--- src/rtl/ram_stream_reader.sv ---
// Streams the character buffer RAM out over a valid/ready byte link, row-major.
// Build option: define DUMP_CRLF_EN to terminate every row with CR LF.
module ram_stream_reader #(
    parameter int ROW_W = 5,
    parameter int COL_W = 2
) (
    input  logic             clk,
    input  logic             reset_n,
    input  logic             start,
    output logic             busy,
    output logic             done,
    output logic [ROW_W-1:0] r_row,
    output logic [COL_W-1:0] r_col,
    input  logic [7:0]       rdata,
    output logic [7:0]       tx_data,
    output logic             tx_valid,
    input  logic             tx_ready
);

    typedef enum logic [2:0] {
        S_IDLE,
        S_ADDR,
        S_WAIT,
        S_SEND,
        S_CR,
        S_LF,
        S_DONE
    } state_t;

    localparam logic [ROW_W-1:0] ROW_MAX = '1;
    localparam logic [COL_W-1:0] COL_MAX = '1;

    state_t state;
    logic   row_last;
    logic   col_last;
    logic   hs;

    assign row_last = (r_row == ROW_MAX);
    assign col_last = (r_col == COL_MAX);
    assign hs       = tx_valid & tx_ready;

    always_ff @(posedge clk or negedge reset_n) begin
        if (!reset_n) begin
            state    <= S_IDLE;
            busy     <= 1'b0;
            done     <= 1'b0;
            r_row    <= '0;
            r_col    <= '0;
            tx_data  <= 8'h00;
            tx_valid <= 1'b0;
        end else begin
            done <= 1'b0;
            case (state)
                S_IDLE: begin
                    if (start) begin
                        r_row <= '0;
                        r_col <= '0;
                        busy  <= 1'b1;
                        state <= S_ADDR;
                    end
                end
                S_ADDR: begin
                    state <= S_WAIT;
                end
                S_WAIT: begin
                    // Empty cells are shown as spaces on the terminal
                    tx_data  <= (rdata == 8'h00) ? 8'h20 : rdata;
                    tx_valid <= 1'b1;
                    state    <= S_SEND;
                end
                S_SEND: begin
                    if (hs) begin
                        if (!col_last) begin
                            r_col    <= r_col + 1'b1;
                            tx_valid <= 1'b0;
                            state    <= S_ADDR;
                        end else begin
`ifdef DUMP_CRLF_EN
                            tx_data <= 8'h0D;
                            state   <= S_CR;
`else
                            tx_valid <= 1'b0;
                            if (!row_last) begin
                                r_row <= r_row + 1'b1;
                                r_col <= '0;
                                state <= S_ADDR;
                            end else begin
                                tx_data <= 8'h00;
                                r_row   <= '0;
                                r_col   <= '0;
                                done    <= 1'b1;
                                state   <= S_DONE;
                            end
`endif
                        end
                    end
                end
                S_CR: begin
                    if (hs) begin
                        tx_data <= 8'h0A;
                        state   <= S_LF;
                    end
                end
                S_LF: begin
                    if (hs) begin
                        tx_valid <= 1'b0;
                        if (!row_last) begin
                            r_row <= r_row + 1'b1;
                            r_col <= '0;
                            state <= S_ADDR;
                        end else begin
                            tx_data <= 8'h00;
                            r_row   <= '0;
                            r_col   <= '0;
                            done    <= 1'b1;
                            state   <= S_DONE;
                        end
                    end
                end
                S_DONE: begin
                    busy  <= 1'b0;
                    state <= S_IDLE;
                end
                default: begin
                    busy     <= 1'b0;
                    tx_valid <= 1'b0;
                    state    <= S_IDLE;
                end
            endcase
        end
    end

endmodule

--- config.mk ---
export PLATFORM = ihp-sg13g2
export DESIGN_NAME = ram_stream_reader
export DESIGN_NICKNAME = d
export VERILOG_FILES = /design/src/rtl/ram_stream_reader.sv
export SDC_FILE = /design/constraint.sdc
export NUM_CORES = 1
export LEC_CHECK = 0
export BUFFER_PORTS_ARGS = -buffer_cell sg13g2_buf_4
export CAP_MARGIN = 10
export CORE_MARGIN = 24
export CORE_UTILIZATION = 40
export DETAILED_ROUTE_END_ITERATION = 12
export PLACE_DENSITY = 0.73
export SLEW_MARGIN = 0
export SYNTH_ARGS = -nofsm -noshare
export SYNTH_HDL_FRONTEND = slang
export SYNTH_SLANG_ARGS = --single-unit
--- constraint.sdc ---
create_clock -name clk -period 1.6 [get_ports clk]
set_clock_uncertainty 0.2 [all_clocks]
set_input_delay 0.08 -clock clk [delete_from_list [all_inputs] [get_ports clk]]
set_output_delay 0.08 -clock clk [all_outputs]
set_load 0.02 [all_outputs]
==> reports/qor.yml, run 1 <==
run_status:
  status: "completed"
setup_path:
  required_ns: 1.47
  crit_path_max_fanout: 2
  r2r_cells: 5
  critPathKind: "primary input to flip-flop"
  critPathCaptureType: "flip-flop"
  start_kind: "primary input"
  worst_ep_arrival_time_ns: 1.31
hold_path:
  min_path_cells: 4
  hold_path_class: "primary input to flip-flop"
synth:
  synth_top_area_cell: "dfrbpq_1"
  synth.cell_area_um2: 2100
  ys_ff_latch: 21
  synth_comb_area_leader: "simple AND/OR/NAND/NOR gates"
  synth_top_cell_area_share_pct: 49.0
  ys_seq_area_share_pct: 49.0
  synthMuxAreaShare_pct: 1.73
  synthXorXnorAreaFrac_pct: 0
  synth_cell_types: 26
  syn-num-nets: 142
  avgSynthCellArea_um2: 16.1
  synth_top_cells_by_count: "dfrbpq_1 (21), o21ai_1 (20), a21oi_1 (12), nand2_1 (12)"
  synth_compound_area_share_pct: 21.9
  synthSimpleGateAreaFrac_pct: 23.4
  synth-main-ff-cell: "dfrbpq_1"
  yosysMostFrequentCell: "dfrbpq_1"
  ys_warn_count: 1
  synth_area_leaders: "dfrbpq_1 (49%), o21ai_1 (8.7%), a21o_1 (5.4%)"
  netlist_instances: 130
clock_tree:
  clockRootBuffer: "buf_4"
  cts_tree: "built"
  cts_buffer_depth: 2
  clk_latency_ns: 0.19
  cts_buffers: 5
  cts_resized: 0
  h-tree-depth: 2
  path_clk_slew_ns: 0.05
  cts_setup_buffers: 0
  clock-sinks: 21
route:
  drtIter0Drc: 51
  drc: 0
  vias: 1072
  wl_mm: 4.43
  drt_first_pass_iters: 4
  final_antenna_net_count: 0
  wl_per_cell_um: 24.5
  viasPerCell: 5.92
die:
  die_y_um: 120
  nWellTaps: 0
  boundaryPins: 30
  num_rows: 18
  core_area_um2: 4900
  initial_utilization_pct: 42.8
  die_area_um2: 14500
  die_width_um: 120
finish:
  final_util_pct: 56.6
  drive_above_1_share_pct: 20.4
  design_area_um2: 2770
  area_growth_pct: 32.1
  fin_nets: 192
  n_antenna_cell: 0
  fillerInstances: 262
global_route:
  antenna_found_initial: 0
  overflow: 0
  grtUsageTotal_pct: 4.40
  grt_max_degree: 9
  grt_pass1_wl_mm: 6.82
  grt_pass1_vias: 1087
timing:
  min_period_ns: 1.43
  rsz0062_at_grt: "false"
  hold_viol_final: 0
  fin_setup_tns_ns: 0
  max_slew_margin_pct: 88.3
  layout_worst_path_cycle_share_pct: 89.6
  worstMarginPinSlew_ns: 0.294
  setup-violations-final: 0
  clock.fmax_mhz: 697
  whs_ns: 0.00368
  drv_fanout: 0
  slew_violations: 0
place:
  gp_congestion: 0.564
  place_hpwl_mm: 3.33
  place_area_um2: 2500
  io_buffers: 29
run:
  cap_violations: 0
pwr:
  p_leak_nw: 154
  ir_worst_vdd_uv: 5580
  p_per_area_nw_per_um2: 694
worst max-delay path, cell delays in order:
cell	delay (ns)
dlygate4sd3_1	0.37
buf_4	0.08
nor4_1	0.16
a21oi_1	0.09
dlygate4sd3_1	0.39
nor2b_1	0.06
a21o_1	0.07
layout make-up:
type	instances	area, µm²	area share, %
multi-input combinational	102	985	35.6
clock buffer	5	72.6	2.62
sequential	21	1030	37.1
inverter	3	16.3	0.589
clock inverter	3	16.3	0.589
timing repair buffer	47	651	23.5
flip-flops by register name, summed over array words and instances (netlist names):
register,count
tx_data,8
state,3
tx_valid,1
busy,1
r_col,2
done,1
r_row,5
routing by layer:
layer,share of wire [%],track usage (%),wire length (µm)
Metal4,2.0,0,87
Metal5,0,0,0
Metal3,48,7.32,2120
Metal2,50,10.7,2230
cells by family (layout without fill, tap and decap cells):
| kind of cell | after synthesis | after routing |
|---|---|---|
| simple gates | 55 | 55 |
| buf+inv | 7 | 58 |
| mux | 2 | 2 |
| compound gates | 45 | 45 |
| flops | 21 | 21 |
metrics by stage:
stage | worst slack [ns] | total power [mW] | std cells
floorplan | 0.310 | 1.40 | 130
global placement | 0.313 | 1.66 | 162
detailed placement | 0.245 | 1.68 | 162
CTS | 0.177 | 1.94 | 181
global route | 0.125 | 2.04 | 181
finish | 0.166 | 1.92 | 181
report_power, final:
group / switching (mW) / internal (mW) / total (mW)
clock network: 0.123 / 0.121 / 0.243
logic: 0.329 / 0.325 / 0.653
registers: 0.0907 / 0.936 / 1.03
total: 0.542 / 1.38 / 1.92
repair_timing:
| item | in CTS | in global routing |
|---|---|---|
| setup endpoints to repair | 0 | 0 |
| hold endpoints to repair | 14 | 0 |
| hold buffers | 11 | 0 |
final timing paths:
check                           start    endpoint  slack (ns)
max reg2reg                  r_row[1]  tx_data[2]        0.22
max                          rdata[4]  tx_data[5]        0.17
min reg2reg                tx_data[3]  tx_data[3]        0.11
max in group asynchronous     reset_n    r_row[4]        0.64
min in group asynchronous     reset_n    r_col[0]        0.26
min                             start        busy       0.004
cells in the final DEF, fill, tap and decap left out, drive strengths merged, types with 2 or more instances in the layout:
master / n
nand2: 12
dlygate4sd3: 11
nor2b: 4
mux2: 2
nand3: 4
o21ai: 20
and2: 10
nor2: 10
dfrbpq: 21
buf: 41
nand3b: 2
and3: 2
a221oi: 3
inv: 6
nor3: 3
nand2b: 4
a21oi: 12
a21o: 9
Note: power is estimated with default switching activity, not from simulation.
==> run 2, diff against run 1 <==
==> constraint.sdc (replaced) <==
create_clock -name clk -period 1.6 [get_ports clk]
set_clock_uncertainty 0.2 [all_clocks]
set_input_delay 0.32 -clock clk [delete_from_list [all_inputs] [get_ports clk]]
set_output_delay 0.32 -clock clk [all_outputs]
set_load 0.02 [all_outputs]
==> run 2 against run 1 <==
Net effect: total power decreased by 0.79%; maximum frequency is 3.6% higher; sequential share of layout area up 2.5 points; global-route usage about the same; highest routed layer unchanged; critical path type is now flip-flop to flip-flop; clock-buffer cell count did not move; utilization fell by 3.5 points; largest cell class unchanged.
==> reports/qor.yml, run 2 (synthesized netlist as in run 1, its figures left out) <==
run_status:
  status: "completed"  # unchanged
place:
  gp_congestion: 0.566  # was 0.564
  io_buffers: 29  # unchanged
  dpl.cell_count: 163  # was 162
  place_hpwl_mm: 3.52  # was 3.33 mm
clock_tree:
  cts_setup_buffers: 0  # unchanged
  clk_latency_ns: 0.19  # about the same
  clock-sinks: 21  # unchanged
  cts_buffers: 5  # unchanged
  clockRootBuffer: "buf_4"  # unchanged
  cts_buffer_depth: 2  # unchanged
  hold_buffers: 0  # was 11
  path_clk_slew_ns: 0.04  # was 0.05 ns
  h-tree-depth: 2  # unchanged
  cts_resized: 0  # unchanged
  cts_tree: "built"  # unchanged
finish:
  final_common_cell: "buf_4"  # unchanged
  drive_above_1_share_pct: 21.6  # was 20.4%
  top_register: "tx_data"  # unchanged
  register_area_um2: 1030  # unchanged
  fin_nets: 182  # was 192
  multiInputGateArea_um2: 985  # unchanged
  stdcell_count: 171  # was 181
  largest_register_ffs: 8  # unchanged
  area_growth_pct: 23.9  # was 32.1%
  reg.largest.list: "tx_data: 8 flops, r_row: 5 flops, state: 3 flops"  # unchanged
  final_cell_mix: "buf_4 (34), dfrbpq_1 (21), o21ai_1 (20)"  # unchanged
  n_antenna_cell: 0  # unchanged
  fillerInstances: 294  # was 262
timing:
  whs_ns: 0.114  # was 0.00368 ns
  rsz0062_at_grt: "false"  # unchanged
  worstMarginPinSlew_ns: 0.293  # was 0.294 ns
  min_period_ns: 1.38  # was 1.43 ns
  fin_setup_tns_ns: 0  # unchanged
  setup-violations-final: 0  # unchanged
  slew_violations: 0  # unchanged
  max_slew_margin_pct: 88.3  # about the same
  clock.fmax_mhz: 722  # was 697 MHz
  drv_fanout: 0  # unchanged
  hold_viol_final: 0  # unchanged
  layout_worst_path_cycle_share_pct: 86.6  # was 89.6%
pwr:
  p_per_area_nw_per_um2: 734  # was 694 nW/µm²
  p_leak_nw: 157  # was 154 nW
  total_power_mw: 1.91  # was 1.92 mW
  ir_worst_vdd_uv: 2820  # was 5580 µV
die:
  die_area_um2: 14500  # unchanged
  nWellTaps: 0  # unchanged
  initial_utilization_pct: 42.8  # unchanged
  boundaryPins: 30  # unchanged
  die_y_um: 120  # unchanged
  num_rows: 18  # unchanged
  die_width_um: 120  # unchanged
  core_area_um2: 4900  # unchanged
setup_path:
  critPathKind: "flip-flop to flip-flop"  # was primary input to flip-flop
  start_kind: "flip-flop"  # was primary input
  crit_path_max_fanout: 8  # was 2
  worst_ep_arrival_time_ns: 1.26  # was 1.31 ns
  ff2ff_setup_slack_ns: 0.22  # about the same
  required_ns: 1.48  # was 1.47 ns
  critPathCaptureType: "flip-flop"  # unchanged
route:
  wl_mm: 4.35  # was 4.43 mm
  metal2_length_mm: 2.14  # was 2.23 mm
  wl_metal4_um: 126  # was 87 µm
  drt_first_pass_iters: 4  # unchanged
  drtIter0Drc: 111  # was 51
  vias: 1089  # was 1,072
  viasPerCell: 6.37  # was 5.92
  final_antenna_net_count: 0  # unchanged
  route.metal3.wl_mm: 2.09  # was 2.12 mm
  wl_per_cell_um: 25.5  # was 24.5 µm
  drc: 0  # unchanged
global_route:
  grt_max_degree: 9  # unchanged
  grt_pass1_wl_mm: 6.81  # was 6.82 mm
  antenna_found_initial: 0  # unchanged
  grtUsageTotal_pct: 4.43  # was 4.40%
  grt_pass1_vias: 1035  # was 1,087
  overflow: 0  # unchanged
run:
  cap_violations: 0  # unchanged
hold_path:
  hold_path_class: "flip-flop to flip-flop"  # was primary input to flip-flop
==> run 2: metrics by stage <==
stage / area, µm² / util, % / worst slack [ns]
final: 2600 / 53.0 / 0.215
after global routing: 2600 / 53.0 / 0.138
after CTS: 2600 / 53.0 / 0.213
after detailed placement: 2510 / 51.2 / 0.130
after global placement: 2510 / 51.2 / 0.152
after floorplan: 2100 / - / 0.310
==> run 2: where the power goes <==
| group | switching, mW | internal, mW |
|---|---|---|
| registers | 0.0949 | 0.936 |
| logic | 0.328 | 0.311 |
| clock network | 0.118 | 0.121 |
==> run 2: worst paths after layout <==
kind | end | cells after the start | startpoint
max | tx_data[0] | 5 | r_row[1]
min in group asynchronous | tx_data[4] | 1 | reset_n
min reg2reg | busy | 2 | busy
min | busy | 2 | busy
max reg2reg | tx_data[0] | 5 | r_row[1]
max in group asynchronous | done | 2 | reset_n
==> run 2: layout make-up <==
type | count | area share [%]
multi-input cells | 102 | 37.9
clock buffers | 5 | 2.79
repair buffers | 37 | 18.4
flip-flops and latches | 21 | 39.6
inverters | 3 | 0.628
clock inverters | 3 | 0.628
==> run 2: worst max-delay path: stages, from the launching register on <==
cell      delay [ns]
dfrbpq_1        0.26
and3_2          0.20
nand4_1         0.15
o21ai_1         0.16
nand2b_2        0.15
a21o_1          0.15
==> run 2: layer usage <==
metal,global-route usage [%],vias up,share of wire [%]
Metal4,0.198,0,2.9
Metal5,0,-,0
Metal3,6.86,31,48
Metal1,-,560,-
Metal2,11.2,498,49
==> run 3, diff against run 2 <==
--- a/config.mk
+++ b/config.mk
@@ -7,7 +7,6 @@
 export LEC_CHECK = 0
 export BUFFER_PORTS_ARGS = -buffer_cell sg13g2_buf_4
 export CAP_MARGIN = 10
-export CORE_MARGIN = 24
 export CORE_UTILIZATION = 40
 export DETAILED_ROUTE_END_ITERATION = 12
 export PLACE_DENSITY = 0.73
==> run 3 against run 2 <==
Net effect: flip-flop and latch count unchanged; setup slack better by 0.0057 ns; via count fell by 3.7%; utilization is the same; die area decreased by 20%; critical path depth unchanged; clock power is essentially flat; cell count did not move; final area did not move; global-route usage increased by 0.81 points; largest cell class unchanged; largest power group unchanged; highest routed layer unchanged.
==> reports/qor.yml, run 3 (synthesized netlist as in run 1, its figures left out) <==
run_status:
  status: "completed"  # unchanged
finish:
  fin_nets: 182  # unchanged
  n_antenna_cell: 0  # unchanged
  final_util_pct: 53.0  # unchanged
  area_growth_pct: 23.9  # unchanged
  reg.largest.list: "tx_data: 8 flops, r_row: 5 flops, state: 3 flops"  # unchanged
  final_cell_mix: "buf_4 (34), dfrbpq_1 (21), o21ai_1 (20)"  # unchanged
  top_register: "tx_data"  # unchanged
  largest_register_ffs: 8  # unchanged
  drive_above_1_share_pct: 21.6  # unchanged
  final_common_cell: "buf_4"  # unchanged
  fillerInstances: 277  # was 294
  multiInputGateArea_um2: 985  # unchanged
  register_area_um2: 1030  # unchanged
route:
  wl_per_cell_um: 23.6  # was 25.5 µm
  drt_first_pass_iters: 4  # unchanged
  drc: 0  # unchanged
  viasPerCell: 6.13  # was 6.37
  final_antenna_net_count: 0  # unchanged
  vias: 1049  # was 1,089
  drtIter0Drc: 104  # was 111
  wl_mm: 4.03  # was 4.35 mm
die:
  die_area_um2: 11500  # was 14,500 µm²
  core_area_um2: 4900  # unchanged
  num_rows: 18  # unchanged
  die_width_um: 107  # was 120 µm
  boundaryPins: 30  # unchanged
  nWellTaps: 0  # unchanged
  initial_utilization_pct: 42.8  # unchanged
  die_y_um: 107  # was 120 µm
clock_tree:
  cts_setup_buffers: 0  # unchanged
  clk_latency_ns: 0.19  # about the same
  cts_buffers: 5  # unchanged
  path_clk_slew_ns: 0.04  # about the same
  clockRootBuffer: "buf_4"  # unchanged
  cts_buffer_depth: 2  # unchanged
  cts_tree: "built"  # unchanged
  hold_buffers: 0  # unchanged
  clock-sinks: 21  # unchanged
  h-tree-depth: 2  # unchanged
  cts_resized: 0  # unchanged
timing:
  slew_violations: 0  # unchanged
  setup-violations-final: 0  # unchanged
  max_slew_margin_pct: 88.3  # about the same
  drv_fanout: 0  # unchanged
  clock.fmax_mhz: 725  # was 722 MHz
  hold_viol_final: 0  # unchanged
  layout_worst_path_cycle_share_pct: 86.2  # was 86.6%
  rsz0062_at_grt: "false"  # unchanged
  worstMarginPinSlew_ns: 0.295  # was 0.293 ns
  min_period_ns: 1.38  # about the same
  fin_setup_tns_ns: 0  # unchanged
run:
  cap_violations: 0  # unchanged
setup_path:
  critPathCaptureType: "flip-flop"  # unchanged
  required_ns: 1.47  # was 1.48 ns
  critPathKind: "flip-flop to flip-flop"  # unchanged
  worst_ep_arrival_time_ns: 1.25  # was 1.26 ns
  start_kind: "flip-flop"  # unchanged
  crit_path_max_fanout: 8  # unchanged
pwr:
  ir_worst_vdd_uv: 4540  # was 2820 µV
  p_per_area_nw_per_um2: 733  # was 734 nW/µm²
  total_power_mw: 1.90  # was 1.91 mW
  p_leak_nw: 160  # was 157 nW
place:
  place_hpwl_mm: 3.26  # was 3.52 mm
  io_buffers: 29  # unchanged
  gp_congestion: 0.488  # was 0.566
global_route:
  overflow: 0  # unchanged
  grt_pass1_wl_mm: 6.59  # was 6.81 mm
  antenna_found_initial: 0  # unchanged
  grt_pass1_vias: 1054  # was 1,035
  grtUsageTotal_pct: 5.24  # was 4.43%
  grt_max_degree: 9  # unchanged
hold_path:
  hold_path_class: "flip-flop to flip-flop"  # unchanged
-- run 3: worst max-delay path: stages (launching register included) --
cell      delay (ns)
dfrbpq_1        0.26
and3_2          0.20
nand4_1         0.16
o21ai_1         0.15
nand2b_2        0.15
a21o_1          0.15
-- run 3: cell type report --
| type | instances | area share (%) |
|---|---|---|
| sequential | 21 | 39.6 |
| inverter | 3 | 0.628 |
| clock buffer | 5 | 2.79 |
| clock inverter | 3 | 0.628 |
| multi-input combinational | 102 | 37.9 |
| timing repair buffer | 37 | 18.4 |
-- run 3: per-stage QoR --
| stage | area (µm²) | hold WS, ns | cells | setup slack, ns |
|---|---|---|---|---|
| after global routing | 2600 | 0.128 | 171 | 0.103 |
| final | 2600 | 0.112 | 171 | 0.221 |
| after detailed placement | 2510 | 0.104 | 163 | 0.109 |
| after floorplan | 2100 | 0.138 | 130 | 0.310 |
| after global placement | 2510 | 0.0977 | 163 | 0.162 |
| after CTS | 2600 | 0.116 | 171 | 0.211 |
-- run 3: final timing paths --
check                           startpoint         end  slack (ns)  cells after the start
worst min register to register  tx_data[3]  tx_data[3]        0.11                      1
worst max register to register    r_row[1]  tx_data[7]        0.22                      5
worst min-delay path            tx_data[3]  tx_data[3]        0.11                      1
min in group asynchronous          reset_n  tx_data[3]        0.14                      1
max in group asynchronous          reset_n  tx_data[5]        0.78                      2
worst max-delay path              r_row[1]  tx_data[7]        0.22                      5
-- run 3: where the power goes --
| part | internal [mW] | switching [mW] | total (mW) |
|---|---|---|---|
| clock | 0.121 | 0.121 | 0.242 |
| sequential | 0.936 | 0.0933 | 1.03 |
| combinational | 0.310 | 0.323 | 0.634 |
| total | 1.37 | 0.537 | 1.90 |
-- run 3: routing by layer --
| layer | GRT usage, % | wire [µm] | up-vias | part of all wire, % |
|---|---|---|---|---|
| Metal4 | 0 | 62 | 0 | 1.5 |
| Metal3 | 8.83 | 1950 | 20 | 48 |
| Metal1 | - | - | 559 | - |
| Metal2 | 12.6 | 2020 | 470 | 50 |
| Metal5 | 0 | 0 | - | 0 |
